File: config.mk
export PLATFORM = asap7
export DESIGN_NAME = game_judge_flat
export DESIGN_NICKNAME = d
export VERILOG_FILES = /design/src/rtl/flappy_pkg.sv /design/src/rtl/game_judge_if.sv /design/src/rtl/bar_check.sv /design/src/rtl/game_judge.sv /design/src/flat_wrapper.sv
export SDC_FILE = /design/constraint.sdc
export NUM_CORES = 1
export LEC_CHECK = 0
export BUFFER_PORTS_ARGS = -buffer_cell BUFx4_ASAP7_75t_R
export CAP_MARGIN = 20
export CORE_ASPECT_RATIO = 1.1
export CORE_UTILIZATION = 48
export CORNER = TC
export CTS_BUF_LIST = BUFx4_ASAP7_75t_R BUFx8_ASAP7_75t_R BUFx16f_ASAP7_75t_R
export CTS_CLUSTER_SIZE = 20
export DETAILED_ROUTE_END_ITERATION = 8
export GPL_ROUTABILITY_DRIVEN = 0
export PLACE_DENSITY = 0.72
export SYNTH_ARGS = -nofsm -noshare
export SYNTH_HDL_FRONTEND = slang
export SYNTH_HIERARCHICAL = 1
export SYNTH_MINIMUM_KEEP_SIZE = 0
export SYNTH_SLANG_ARGS = --single-unit
File: constraint.sdc
# times in ps, capacitances in fF
create_clock -name clk_25MHz -period 890 [get_ports clk_25MHz]
set_input_delay 89 -clock clk_25MHz [delete_from_list [all_inputs] [get_ports clk_25MHz]]
set_output_delay 89 -clock clk_25MHz [all_outputs]
set_load 1 [all_outputs]
File: src/rtl/flappy_pkg.sv
// flappy_pkg: game state encoding, coordinate widths and the score helper.
package flappy_pkg;

  typedef enum logic [1:0] {
    GS_IDLE = 2'd0,
    GS_RUN  = 2'd1,
    GS_OVER = 2'd2
  } game_state_t;

  localparam int XW  = 10;  // bar column width
  localparam int YW  = 9;   // row width (gap centres, bird row)
  localparam int BXW = 9;   // bird column width
  localparam int CW  = 11;  // signed compare width; holds any sum/difference
  localparam int SW  = 10;  // score width

  // One pass credit: +1 below the bonus threshold, +2 at or above it,
  // clamped to max_val.
  function automatic logic [SW-1:0] score_add(input logic [SW-1:0] score,
                                              input logic [SW-1:0] bonus_at,
                                              input logic [SW-1:0] max_val);
    logic [SW:0] sum;
    sum = {1'b0, score} + ((score >= bonus_at) ? (SW+1)'(2) : (SW+1)'(1));
    return (sum > {1'b0, max_val}) ? max_val : sum[SW-1:0];
  endfunction

endpackage

File: src/rtl/game_judge_if.sv
// game_judge_if: bird/bar inputs and game status outputs of the judge.
interface game_judge_if #(
  parameter int N_BARS = 3
);
  import flappy_pkg::*;

  logic                 frame_tick;
  logic                 game_start;
  logic [BXW-1:0]       bird_x;
  logic [YW-1:0]        bird_y;
  logic [4:0]           bird_hw;
  logic [4:0]           bird_hh;
  logic [N_BARS*XW-1:0] bar_x;
  logic [N_BARS*YW-1:0] gap_y;
  logic [N_BARS-1:0]    bar_wrap;
  logic [1:0]           state;
  logic                 lose;
  logic [SW-1:0]        score;
  logic [SW-1:0]        high_score;
  logic                 busy;
  logic                 scan_done;

  // Playfield side: drives bird/bar geometry and control, reads status.
  modport master (
    output frame_tick, game_start, bird_x, bird_y, bird_hw, bird_hh,
           bar_x, gap_y, bar_wrap,
    input  state, lose, score, high_score, busy, scan_done
  );

  // Judge side.
  modport slave (
    input  frame_tick, game_start, bird_x, bird_y, bird_hw, bird_hh,
           bar_x, gap_y, bar_wrap,
    output state, lose, score, high_score, busy, scan_done
  );

endinterface

File: src/rtl/bar_check.sv
// bar_check: combinational collision / pass evaluation of the bird against one bar.
module bar_check
  import flappy_pkg::*;
#(
  parameter int BAR_W = 40,
  parameter int GAP_H = 120
) (
  input  logic [BXW-1:0] bird_x,
  input  logic [YW-1:0]  bird_y,
  input  logic [4:0]     bird_hw,
  input  logic [4:0]     bird_hh,
  input  logic [XW-1:0]  bar_x,
  input  logic [YW-1:0]  gap_y,
  output logic           hit,
  output logic           pass
);

  localparam logic signed [CW-1:0] BAR_W_S  = CW'(BAR_W);
  localparam logic signed [CW-1:0] HALF_GAP = CW'(GAP_H / 2);

  // Zero-extend into a signed width so left edges and bird top never wrap.
  logic signed [CW-1:0] bx, by, hw, hh, br, gy;
  logic                 overlap_x, outside_gap;

  assign bx = signed'(CW'(bird_x));
  assign by = signed'(CW'(bird_y));
  assign hw = signed'(CW'(bird_hw));
  assign hh = signed'(CW'(bird_hh));
  assign br = signed'(CW'(bar_x));
  assign gy = signed'(CW'(gap_y));

  assign overlap_x   = (bx + hw >= br - BAR_W_S) && (bx - hw <= br);
  assign outside_gap = (by - hh <= gy - HALF_GAP) || (by + hh >= gy + HALF_GAP);

  assign hit  = overlap_x && outside_gap;
  assign pass = (bx - hw > br) && (by > gy - HALF_GAP) && (by < gy + HALF_GAP);

endmodule

File: src/rtl/game_judge.sv
// game_judge: per-frame scan of all bars through one shared evaluator, game FSM and scoring.
module game_judge
  import flappy_pkg::*;
#(
  parameter int N_BARS    = 3,
  parameter int BAR_W     = 40,
  parameter int GAP_H     = 120,
  parameter int FLOOR_Y   = 479,
  parameter int BONUS_AT  = 5,
  parameter int SCORE_MAX = 999
) (
  input logic         clk_25MHz,
  input logic         reset_n,
  game_judge_if.slave bus
);

  localparam logic [1:0] ST_IDLE = GS_IDLE;
  localparam logic [1:0] ST_RUN  = GS_RUN;
  localparam logic [1:0] ST_OVER = GS_OVER;

  localparam int            IW       = (N_BARS > 1) ? $clog2(N_BARS) : 1;
  localparam logic [IW-1:0] LAST_IDX = IW'(N_BARS - 1);

  logic [1:0]        state_reg, state_next;
  logic              busy_reg, busy_next;
  logic [IW-1:0]     idx_reg, idx_next;
  logic              done_reg, done_next;
  logic [SW-1:0]     score_reg, score_next;
  logic [SW-1:0]     high_reg, high_next;
  logic [N_BARS-1:0] armed_reg, armed_next, clr_mask;
  logic              lose_reg;

  logic [XW-1:0] bar_x_arr [N_BARS];
  logic [YW-1:0] gap_y_arr [N_BARS];
  logic          bar_hit, bar_pass, edge_hit, collide, credit;

  generate
    for (genvar gi = 0; gi < N_BARS; gi++) begin : g_unpack
      assign bar_x_arr[gi] = bus.bar_x[gi*XW +: XW];
      assign gap_y_arr[gi] = bus.gap_y[gi*YW +: YW];
    end
  endgenerate

  // Single evaluator, time-shared across bars by the scan index.
  bar_check #(
    .BAR_W (BAR_W),
    .GAP_H (GAP_H)
  ) u_bar_check (
    .bird_x  (bus.bird_x),
    .bird_y  (bus.bird_y),
    .bird_hw (bus.bird_hw),
    .bird_hh (bus.bird_hh),
    .bar_x   (bar_x_arr[idx_reg]),
    .gap_y   (gap_y_arr[idx_reg]),
    .hit     (bar_hit),
    .pass    (bar_pass)
  );

  assign edge_hit = (CW'(bus.bird_y) + CW'(bus.bird_hh) >= CW'(FLOOR_Y)) ||
                    (CW'(bus.bird_y) < CW'(bus.bird_hh));
  // Floor/ceiling is folded into scan cycle 0 ahead of bar 0.
  assign collide  = ((idx_reg == '0) && edge_hit) || bar_hit;
  assign credit   = bar_pass && armed_reg[idx_reg];

  // Next-state: game FSM, scan sequencing, scoring and credit arming.
  always_comb begin
    state_next = state_reg;
    busy_next  = busy_reg;
    idx_next   = idx_reg;
    done_next  = 1'b0;
    score_next = score_reg;
    high_next  = high_reg;
    clr_mask   = '0;
    case (state_reg)
      ST_IDLE, ST_OVER: begin
        if (bus.game_start) begin
          state_next = ST_RUN;
          score_next = '0;
        end
      end
      ST_RUN: begin
        if (busy_reg) begin
          if (collide) begin
            state_next = ST_OVER;
            busy_next  = 1'b0;
            idx_next   = '0;
            done_next  = 1'b1;
            if (score_reg > high_reg) high_next = score_reg;
          end else begin
            if (credit) begin
              score_next        = score_add(score_reg, SW'(BONUS_AT), SW'(SCORE_MAX));
              clr_mask[idx_reg] = 1'b1;
            end
            if (idx_reg == LAST_IDX) begin
              busy_next = 1'b0;
              idx_next  = '0;
              done_next = 1'b1;
            end else begin
              idx_next = idx_reg + 1'b1;
            end
          end
        end else if (bus.frame_tick) begin
          busy_next = 1'b1;
          idx_next  = '0;
        end
      end
      default: state_next = ST_IDLE;
    endcase
    // A wrap re-arms even when the same bar is being credited this cycle.
    armed_next = (armed_reg & ~clr_mask) | bus.bar_wrap;
    if ((state_reg != ST_RUN) && bus.game_start) armed_next = '1;
  end

  // State registers with synchronous active-low reset.
  always_ff @(posedge clk_25MHz) begin
    if (!reset_n) begin
      state_reg <= ST_IDLE;
      busy_reg  <= 1'b0;
      idx_reg   <= '0;
      done_reg  <= 1'b0;
      score_reg <= '0;
      high_reg  <= '0;
      armed_reg <= '1;
      lose_reg  <= 1'b0;
    end else begin
      state_reg <= state_next;
      busy_reg  <= busy_next;
      idx_reg   <= idx_next;
      done_reg  <= done_next;
      score_reg <= score_next;
      high_reg  <= high_next;
      armed_reg <= armed_next;
      lose_reg  <= (state_next == ST_OVER);
    end
  end

  assign bus.state      = state_reg;
  assign bus.lose       = lose_reg;
  assign bus.score      = score_reg;
  assign bus.high_score = high_reg;
  assign bus.busy       = busy_reg;
  assign bus.scan_done  = done_reg;

endmodule

File: src/flat_wrapper.sv
// flat-port wrapper written by rule: the top's interface ports become plain ports
module game_judge_flat import flappy_pkg::*;
#(
  parameter int N_BARS    = 3,
  parameter int BAR_W     = 40,
  parameter int GAP_H     = 120,
  parameter int FLOOR_Y   = 479,
  parameter int BONUS_AT  = 5,
  parameter int SCORE_MAX = 999
)
  (clk_25MHz, reset_n, bus_frame_tick, bus_game_start, bus_bird_x, bus_bird_y, bus_bird_hw, bus_bird_hh, bus_bar_x, bus_gap_y, bus_bar_wrap, bus_state, bus_lose, bus_score, bus_high_score, bus_busy, bus_scan_done);
  game_judge_if #(.N_BARS(N_BARS)) bus_i ();
  input logic clk_25MHz;
  input logic reset_n;
  input wire logic [$bits(bus_i.frame_tick)-1:0] bus_frame_tick;
  input wire logic [$bits(bus_i.game_start)-1:0] bus_game_start;
  input wire logic [$bits(bus_i.bird_x)-1:0] bus_bird_x;
  input wire logic [$bits(bus_i.bird_y)-1:0] bus_bird_y;
  input wire logic [$bits(bus_i.bird_hw)-1:0] bus_bird_hw;
  input wire logic [$bits(bus_i.bird_hh)-1:0] bus_bird_hh;
  input wire logic [$bits(bus_i.bar_x)-1:0] bus_bar_x;
  input wire logic [$bits(bus_i.gap_y)-1:0] bus_gap_y;
  input wire logic [$bits(bus_i.bar_wrap)-1:0] bus_bar_wrap;
  output wire logic [$bits(bus_i.state)-1:0] bus_state;
  output wire logic [$bits(bus_i.lose)-1:0] bus_lose;
  output wire logic [$bits(bus_i.score)-1:0] bus_score;
  output wire logic [$bits(bus_i.high_score)-1:0] bus_high_score;
  output wire logic [$bits(bus_i.busy)-1:0] bus_busy;
  output wire logic [$bits(bus_i.scan_done)-1:0] bus_scan_done;
  assign bus_i.frame_tick = bus_frame_tick;
  assign bus_i.game_start = bus_game_start;
  assign bus_i.bird_x = bus_bird_x;
  assign bus_i.bird_y = bus_bird_y;
  assign bus_i.bird_hw = bus_bird_hw;
  assign bus_i.bird_hh = bus_bird_hh;
  assign bus_i.bar_x = bus_bar_x;
  assign bus_i.gap_y = bus_gap_y;
  assign bus_i.bar_wrap = bus_bar_wrap;
  assign bus_state = bus_i.state;
  assign bus_lose = bus_i.lose;
  assign bus_score = bus_i.score;
  assign bus_high_score = bus_i.high_score;
  assign bus_busy = bus_i.busy;
  assign bus_scan_done = bus_i.scan_done;
  game_judge #(.N_BARS(N_BARS), .BAR_W(BAR_W), .GAP_H(GAP_H), .FLOOR_Y(FLOOR_Y), .BONUS_AT(BONUS_AT), .SCORE_MAX(SCORE_MAX)) u_core (.clk_25MHz(clk_25MHz), .reset_n(reset_n), .bus(bus_i));
endmodule
## After elaboration in Yosys (flattened, before gate mapping)

Cells that the tools add are included.

| storage, ports and cells | value |
|---|---|
| logic and storage cells | 103 |
| input bits | 92 |
| bits in registers | 30 |
| output and inout bits | 25 |

| operators by class | value |
|---|---|
| bitwise gates (word level) | 5 |
| add/subtract/negate cells | 10 |
| muxes and demuxes | 35 |
| $lt $le $gt $ge | 15 |
| reductions and logical operators | 21 |
| equality and inequality tests | 9 |

Operator list:

| operator | number |
|---|---|
| 10-bit 2-to-1 mux | 7 |
| 9-bit by 5-bit adder with 10-bit output | 3 |
| 11-bit greater-or-equal comparator | 2 |
| 10-bit binary-select mux with 2-bit select | 1 |
| 10-bit > comparator | 2 |
| 10-bit one-hot mux with 2 select lines | 1 |
| 9-bit by 5-bit subtractor with 10-bit output | 2 |
| 9-bit binary-select mux with 2-bit select | 1 |
| 9-bit 2-to-1 mux | 2 |
| 2-bit 2-to-1 mux | 8 |
| 3-bit 2-to-1 mux | 4 |
| 10-bit by 11-bit adder with 11-bit output | 1 |
| 11-bit by 9-bit greater-or-equal comparator with 1-bit output, second input constant | 1 |
| 10-bit by 11-bit > comparator with 1-bit output | 1 |
| 11-bit by 10-bit > comparator with 1-bit output, second input constant | 1 |
| 10-bit by 11-bit <= comparator with 1-bit output | 1 |
| 10-bit by 6-bit subtractor with 11-bit output, second input constant | 1 |
| 9-bit by 6-bit adder with 10-bit output, second input constant | 1 |
| 10-bit by 3-bit greater-or-equal comparator with 1-bit output, second input constant | 1 |
| 10-bit <= comparator | 1 |
| 9-bit by 10-bit less-than comparator with 1-bit output | 1 |
| 9-bit by 6-bit subtractor with 10-bit output, second input constant | 1 |
| 9-bit by 5-bit less-than comparator with 1-bit output | 1 |
| 1-bit logical AND | 8 |
| 25 further kinds | 42 |

## Longest topological paths before layout

Gate-level depths: netlist of run 1.

| logic depth | value |
|---|---|
| depth in word-level cells | 16 |
| mapped depth | 22 |
| gate-level depth less buffers | 20 |

## Hierarchy

The synthesis of run 1 kept the hierarchy.

By module, submodules not included:

| module | area an instance (sq um) | seq. area each (sq um) | cells an instance | instances |
|---|---|---|---|---|
| game_judge | 42.063 | 8.456 | 365 | 1 |
| bar_check | 40.124 | 0.000 | 358 | 1 |

## Least setup slack after synthesis of run 1

Ideal clock, no wire load.

| timing path | value |
|---|---|
| path type | input -> register |
| from | in bus_bird_hh[1] |
| to | reg u_core.score_reg[4] (netlist: u_core/bus.score[4]) |
| library setup time | 6.4 ps |
| data arrival time | 687.2 ps |
| required time | 883.6 ps |
| cell stages on the path | 20 |
| path buffers | 0 |
| slack | 196.4 ps |
| cells stage by stage | INVx1 -> FAx1 -> INVx1 -> FAx1 -> AND2x2 -> OR4x1 -> AND4x1 -> MAJx2 -> MAJx2 -> MAJx2 -> AO221x1 -> AO221x1 -> OA211x2 -> NOR2x1 -> AND4x1 -> OA21x2 -> INVx1 -> OR4x1 -> AND2x2 -> AO221x1 |

| on the way | value |
|---|---|
| word-level cells in the longest chain between the ends | 7 |
| elaborated cells between the ends (all ways) | 14 |
| classes of those cells | add/sub (3); order compare (4); eq/ne (1); reduce/logical (6) |

RTL lines:

| item | line | text |
|---|---|---|
| start, declared | flat_wrapper.sv:20 | `input wire logic [$bits(bus_i.bird_hh)-1:0] bus_bird_hh;` |
| 9-bit by 5-bit adder with 10-bit output / 9-bit by 5-bit subtractor with 10-bit output (equally long branches) | bar_check.sv:33 | `assign outside_gap = (by - hh <= gy - HALF_GAP) \|\| (by + hh >= gy + HALF_GAP);` |
| 11-bit greater-or-equal comparator / 10-bit <= comparator (equally long branches) | bar_check.sv:33 |  |
| 1-bit logical OR * | bar_check.sv:33 |  |
| 1-bit logical AND * | bar_check.sv:35 | `assign hit = overlap_x && outside_gap;` |
| named net u_core.bar_hit | game_judge.sv:35 | `logic bar_hit, bar_pass, edge_hit, collide, credit;` |
| 1-bit logical OR * | game_judge.sv:62 | `assign collide = ((idx_reg == '0) && edge_hit) \|\| bar_hit;` |
| 2-bit inequality test (no source line) * | -- |  |
| 5-bit AND reduction (no source line) * | -- |  |
| end signal, assigned | game_judge.sv:130 | `score_reg <= score_next;` |
| end, declared | game_judge.sv:28 | `logic [SW-1:0] score_reg, score_next;` |

The timed path passes the listed nets; every way through them passes the cells marked *.
A chain may end at the register's enable or synchronous reset.

## Final worst setup path of run 1

| timing path | value |
|---|---|
| from | reg u_core.idx_reg[1] |
| to | reg u_core.score_reg[5] (netlist: u_core/bus.score[5]) |

| on the way | value |
|---|---|
| word-level cells in the longest chain between the ends | 11 |
| elaborated cells between the ends (all ways) | 31 |
| classes of those cells | add/sub (3); order compare (7); eq/ne (2); mux (8); bitwise (1); reduce/logical (10) |

RTL lines:

| item | line | text |
|---|---|---|
| start, declared | game_judge.sv:26 | `logic [IW-1:0] idx_reg, idx_next;` |
| start signal, assigned | game_judge.sv:128 | `idx_reg <= idx_next;` |
| 2-bit NOT with 3-bit output (implied by the code) * | game_judge.sv:53, game_judge.sv:54 |  |
| 10-bit binary-select mux with 2-bit select / 9-bit binary-select mux with 2-bit select (equally long branches) | game_judge.sv:53, game_judge.sv:54 |  |
| 10-bit 2-to-1 mux (implied by the code) / 9-bit 2-to-1 mux (equally long branches) (2 in a row) | game_judge.sv:53, game_judge.sv:54 |  |
| 10-bit by 6-bit subtractor with 11-bit output (tied with other cells) | bar_check.sv:32 | `assign overlap_x = (bx + hw >= br - BAR_W_S) && (bx - hw <= br);` |
| 11-bit greater-or-equal comparator (tied with other cells) | bar_check.sv:32 |  |
| 1-bit logical AND / 1-bit logical OR (equally long branches) | bar_check.sv:32, bar_check.sv:33 |  |
| 1-bit logical AND * | bar_check.sv:35 |  |
| named net u_core.bar_hit | game_judge.sv:35 |  |
| 1-bit logical OR * | game_judge.sv:62 |  |
| 2-bit inequality test (no source line) * | -- |  |
| 5-bit AND reduction (no source line) * | -- |  |

The timed path passes the listed nets; every way through them passes the cells marked *. The select of a mux whose other input is x is not followed.

==> results.yml, run 1 <==
drt:
  vias: 7085
  wl_mm: 1.93
  wl_per_cell_um: 2.13
  dr.pass1.iters: 6
  first_iter_violations: 167
  post-route-drc-count: 0
  vias_per_cell: 7.85
  antenna_left: 0
critical_path:
  path_cells: "BUFx3, AND2x2, AO21x1, AO22x1, AND4x2, NOR3x1, NOR2x1, AOI211x1, OR5x1, AO21x1, AND3x1, AO221x1, OA211x2, NOR2x1, AND4x1, OA21x2, INVx1, OR4x1, AND2x2, AO221x1"
  crit_path_end_kind: "register"
  crit_path_start_kind: "register"
  worstPathArrival_ps: 827
  crit_path_top_delay_cell: "DFFHQNx1"
  crit_fanout: 19
  path_delay_family: "simple AND/OR/NAND/NOR gates"
  slowest_delay_ps: 82
  required_ps: 940
  crit_buf_inv: 2
  criticalPathCategory: "register to register"
power:
  power.total_mw: 0.189
  leakagePower_nw: 81.9
  p_sw_mw: 0.0706
  internal_power_mw: 0.118
  power_frac_seq_pct: 21.5
  cellPowerDensity_mw_per_mm2: 2010
  pwr-share-comb_pct: 62.9
  peakVddDrop_v: 0.000709
  p_clk_share_pct: 15.6
  swShare_pct: 37.4
floorplanning:
  fp.dieH_um: 15.7
  die-width_um: 14.5
  ios: 117
  core_area_um2: 168
  rows: 50
  dieArea_um2: 228
  start_util_pct: 49.0
timing:
  setup_viol: 0
  setup-tns-final_ps: 0
  period_needed_ps: 778
  rsz0062_at_grt: "no"
  hold_viol: 0
  fin_worst_skew_ps: 2.80
  drv_slew: 0
  final.period_utilization_pct: 87.4
  worst_slew_pin_slew_ps: 116
  max_freq_mhz: 1290
  slew_headroom_pct: 63.9
clock_tree:
  cts_setup_buffers: 0
  htree_num_levels: 2
  clkTransAtPathRegs_ps: 20
  cts_tree: "done"
  cts-root-buf: "BUFx4"
  cts_hold_buf: 0
  clock_latency_ps: 54
  tritoncts.num_buffers: 5
  clockBufferDepth: 2
  ctsResizeCount: 0
  cts.sinks: 29
layout:
  final_util_pct: 56.0
  drive_above_1_share_pct: 46.8
  final_nets: 901
  n_fill_cell: 958
  syn_to_final_growth_pct: 14.2
  fin_area_um2: 93.9
  finalNonFillerCells: 903
  antenna_cells: 0
grt:
  grtUsageTotal_pct: 10.0
  grt_start_max_net_pins: 40
  grt_pass1_vias: 6610
  grt_overflow: 0
  grt_pass1_wl_mm: 3.09
yosys:
  synth_flop_cell: "DFFHQNx1"
  yosys_warnings: 34
  syn_nets: 822
  yosysSeqAreaShare_pct: 10.3
  avgSynthCellArea_um2: 0.114
  ys_types: 43
  synth-seq-cells: 29
  synth_cells: 723
  async_flop_share_pct: 0
  synthesis.area_um2: 82.2
place:
  io_buffers: 116
  placed_cell_area_um2: 93.0
  hpwl_mm: 1.59
  dpl.cell_count: 895
status:
  status: "finished, final reports clean"
job:
  cap_violations: 0
worst_hold_path:
  min_path_type: "register to register"
-- final timing paths --
path                                  startpoint                          endpoint  slack [ps]  depth (start not counted)
hold / removal    u_core/armed_reg[0]$_SDFF_PP1_    u_core/armed_reg[0]$_SDFF_PP1_          58                          1
setup / recovery  u_core/idx_reg[1]$_SDFFE_PN0P_  u_core/bus.score[5]$_SDFFE_PN0P_         112                         20
setup reg to reg  u_core/idx_reg[1]$_SDFFE_PN0P_  u_core/bus.score[5]$_SDFFE_PN0P_         112                         20
hold reg to reg   u_core/armed_reg[0]$_SDFF_PP1_    u_core/armed_reg[0]$_SDFF_PP1_          58                          1
-- worst register-to-register path, delay by kind of cell, from the launching register on --
| family | cells | stage delay (ps) |
|---|---|---|
| simple gates | 10 | 380 |
| compound gates | 8 | 249 |
| flops | 1 | 82 |
| buf+inv | 2 | 62 |
-- routing by layer --
metal  global-route usage [%]  vias to the layer above  wire length (um)
M5                       2.20                        0                66
M1                          -                     2779                 -
M4                       2.41                       64               164
M2                       21.2                     3816               686
M6                          0                        0                 0
M7                          0                        -                 0
M3                       22.3                      426              1010
-- layout make-up --
type	count	area, um2	share of cell area (%)
clock buffer	8	0.816	0.870
inverter	86	3.83	4.09
multi-input combinational	561	65.7	70.0
sequential	29	8.46	9.01
tap	100	2.92	3.11
timing repair buffer	119	12.1	12.9
-- cell families (layout without fill, tap and decap cells) --
kind of cell,count (synthesis),after routing,share of synthesized area [%]
XOR/XNOR,54,54,10.6
flip-flops,29,29,10.3
AO/OA/AOI/OAI,229,229,35.7
buffers and inverters,133,213,9.74
adder cells (fa/ha/maj),30,30,5.41
AND/OR/NAND/NOR,248,248,28.2
-- power by group through the flow --
| stage | logic [mW] | registers, mW | clock network [mW] |
|---|---|---|---|
| finish | 0.119 | 0.0405 | 0.0294 |
| global route | 0.124 | 0.0405 | 0.0310 |
| CTS | 0.119 | 0.0405 | 0.0295 |
| detailed placement | 0.118 | 0.0420 | 0 |
| global placement | 0.117 | 0.0420 | 0 |
| floorplan | 0.100 | 0.0410 | 0 |
-- cells in the final DEF, fill, tap and decap left out, types with 14 or more instances in the layout --
| master | Yosys | routed |
|---|---|---|
| NOR2x1 | 14 | 14 |
| INVx1 | 81 | 81 |
| MAJx2 | 23 | 23 |
| AO221x1 | 20 | 20 |
| OA21x2 | 33 | 33 |
| XNOR2x2 | 32 | 32 |
| BUFx4 | 0 | 124 |
| OR4x1 | 17 | 17 |
| OR3x1 | 23 | 23 |
| OR5x1 | 18 | 18 |
| AND2x2 | 62 | 62 |
| OR2x2 | 21 | 21 |
| OA211x2 | 29 | 29 |
| AND3x1 | 29 | 29 |
| AND4x1 | 18 | 18 |
| AO22x1 | 24 | 24 |
| AO21x1 | 47 | 47 |
| XOR2x2 | 16 | 16 |
| NAND2x1 | 34 | 34 |
| AOI21x1 | 16 | 16 |
| DFFHQNx1 | 29 | 29 |
-- Yosys cell counts (all sizes together) (3+ instances only) --
cell type / n / area (um2)
AO221: 20 / 2.92
NAND2: 34 / 2.97
OA31: 7 / 1.53
AO22: 24 / 3.15
OAI22: 3 / 0.437
OR3: 23 / 2.01
AO21: 48 / 4.21
MAJ: 23 / 3.02
OR5: 18 / 2.10
AO31: 7 / 1.63
AOI211: 10 / 1.75
AO32: 5 / 0.583
BUF: 47 / 4.17
AND4: 20 / 2.07
OAI21: 10 / 1.17
NOR2: 14 / 1.22
AOI221: 3 / 0.612
XOR2: 22 / 3.62
OR4: 17 / 1.74
AOI22: 3 / 0.437
XNOR2: 32 / 5.13
AND2: 62 / 5.42
NOR3: 3 / 0.481
AOI21: 16 / 1.87
OA211: 29 / 3.38
AND3: 29 / 2.54
AO211: 7 / 1.63
FA: 7 / 1.43
INV: 86 / 3.83
AND5: 7 / 0.816
DFFHQN: 29 / 8.46
OA21: 33 / 3.37
OR2: 21 / 1.84
-- per-stage QoR --
stage / setup slack, ps / hold WS, ps
global placement: 136 / 57.2
floorplan: 196 / 52.1
global route: 86.7 / 60.7
finish: 112 / 57.7
detailed placement: 119 / 58.1
CTS: 114 / 58.4
Power figures use the tool's default switching activity.
==> run 2, diff against run 1 <==
clock period = 930 ps   (was 890 ps; I/O delays follow)
==> results.yml, run 2 (synthesis gave the netlist of run 1 again) <==
clock_tree:
  cts-root-buf: "BUFx4"
  cts_tree: "done"
  cts_setup_buffers: 0
  cts.sinks: 29
  htree_num_levels: 2
  cts_hold_buf: 0
  ctsResizeCount: 0
  tritoncts.num_buffers: 5
  clockBufferDepth: 2
  clock_latency_ps: 53
  clkTransAtPathRegs_ps: 20
grt:
  grt_overflow: 0
  grt_pass1_vias: 6734
  grt_start_max_net_pins: 40
  grt_pass1_wl_mm: 3.11
  grtUsageTotal_pct: 10.0
power:
  cellPowerDensity_mw_per_mm2: 1930
  leakagePower_nw: 81.7
  peakVddDrop_v: 0.000681
timing:
  rsz0062_at_grt: "no"
  setup_viol: 0
  slew_headroom_pct: 53.2
  max_freq_mhz: 1280
  fin_worst_skew_ps: 2.86
  worst_slew_pin_slew_ps: 150
  setup_ws_ps: 151
  drv_slew: 0
  period_needed_ps: 779
  setup-tns-final_ps: 0
  hold_viol: 0
  final.period_utilization_pct: 83.8
  holdWs_ps: 57.4
layout:
  syn_to_final_growth_pct: 14.1
  n_fill_cell: 933
  final_nets: 900
  final_common_cell: "BUFx4"
  final_util_pct: 55.9
  antenna_cells: 0
  drive_above_1_share_pct: 46.8
  layout_common_cells: "BUFx4 (124), INVx1 (81), AND2x2 (62), AO21x1 (47), NAND2x1 (34)"
  finalNonFillerCells: 902
drt:
  antenna_left: 0
  wl_mm: 1.94
  vias_per_cell: 7.86
  first_iter_violations: 166
  post-route-drc-count: 0
  m2_length_um: 692
  vias: 7088
  dr.pass1.iters: 4
  dr_wl_m3_mm: 1.02
  wl_per_cell_um: 2.15
  wl_m4_um: 163
floorplanning:
  ios: 117
  dieArea_um2: 228
  die-width_um: 14.5
  rows: 50
  start_util_pct: 49.0
  core_area_um2: 168
  fp.dieH_um: 15.7
critical_path:
  r2r_start: "u_core/idx_reg[1]$_SDFFE_PN0P_"
  crit_path_end_kind: "register"
  path_cells: "BUFx3, AND2x2, AO22x1, AND4x2, NOR3x1, OR2x2, AND4x2, OR5x1, AO21x1, AND3x1, AO221x1, OA211x2, NOR2x1, AND4x1, OA21x2, INVx1, OR4x1, AND2x2, AO221x1"
  crit_path_start: "u_core/idx_reg[1]$_SDFFE_PN0P_"
  r2r_cells: 19
  crit_path_start_kind: "register"
  criticalPathCategory: "register to register"
  path_delay_family: "simple AND/OR/NAND/NOR gates"
  crit_fanout: 26
  slowest_delay_ps: 69
  worst-path-stages: 19
  required_ps: 979
  crit_path_top_delay_cell: "AO22x1"
  crit_buf_inv: 2
  worstPathArrival_ps: 829
worst_hold_path:
  min_path_cells: 1
  min_path_type: "register to register"
  hold_start: "u_core/armed_reg[0]$_SDFF_PP1_"
place:
  io_buffers: 116
  dpl.cell_count: 894
  dp_worst_setup_slack_ps: 157
  hpwl_mm: 1.60
status:
  status: "finished, final reports clean"
job:
  cap_violations: 0
[run 2: changes by cell type in the layout (fill, tap and decap cells not counted), sizes merged]
cell / change
BUF: -1
[run 2: stage by stage]
step,power (mW),area (um2)
detailed placement,0.154,92.9
floorplan,0.135,82.2
finish,0.181,93.8
global route,0.187,93.8
CTS,0.180,93.8
global placement,0.152,92.9
[run 2: cell type report]
cell class | instances | area (um2) | share of cell area (%)
inverter | 86 | 3.83 | 4.09
sequential | 29 | 8.46 | 9.02
clock buffer | 8 | 0.816 | 0.871
tap | 100 | 2.92 | 3.11
timing repair buffer | 118 | 12.0 | 12.8
multi-input combinational | 561 | 65.7 | 70.1
[run 2: path summary, 6_finish.rpt]
| kind | endpoint | slack, ps |
|---|---|---|
| worst max-delay path | u_core/bus.score[0]$_SDFFE_PN0P_ | 151 |
| worst min-delay path | u_core/armed_reg[0]$_SDFF_PP1_ | 57 |
| worst max register to register | u_core/bus.score[0]$_SDFFE_PN0P_ | 151 |
| worst min register to register | u_core/armed_reg[0]$_SDFF_PP1_ | 57 |
[run 2: power by group]
group / total (mW) / internal [mW] / switching (mW)
clock network: 0.0280 / 0.0153 / 0.0127
registers: 0.0388 / 0.0375 / 0.00125
logic: 0.114 / 0.0600 / 0.0537
[run 2: worst register-to-register path: cells and delay by family (launching register included)]
kind,cells,stage delay (ps)
compound gates,6,229
buf+inv,2,59
flops,1,55
simple gates,11,433
[run 2: routing by layer]
layer	track usage, %	part of all wire, %	vias to the layer above
M4	2.55	8.4	69
M3	22.7	53	436
M1	-	-	2779
M6	0	0	0
M7	0	0	-
M5	1.87	3.1	0
M2	21.0	36	3804
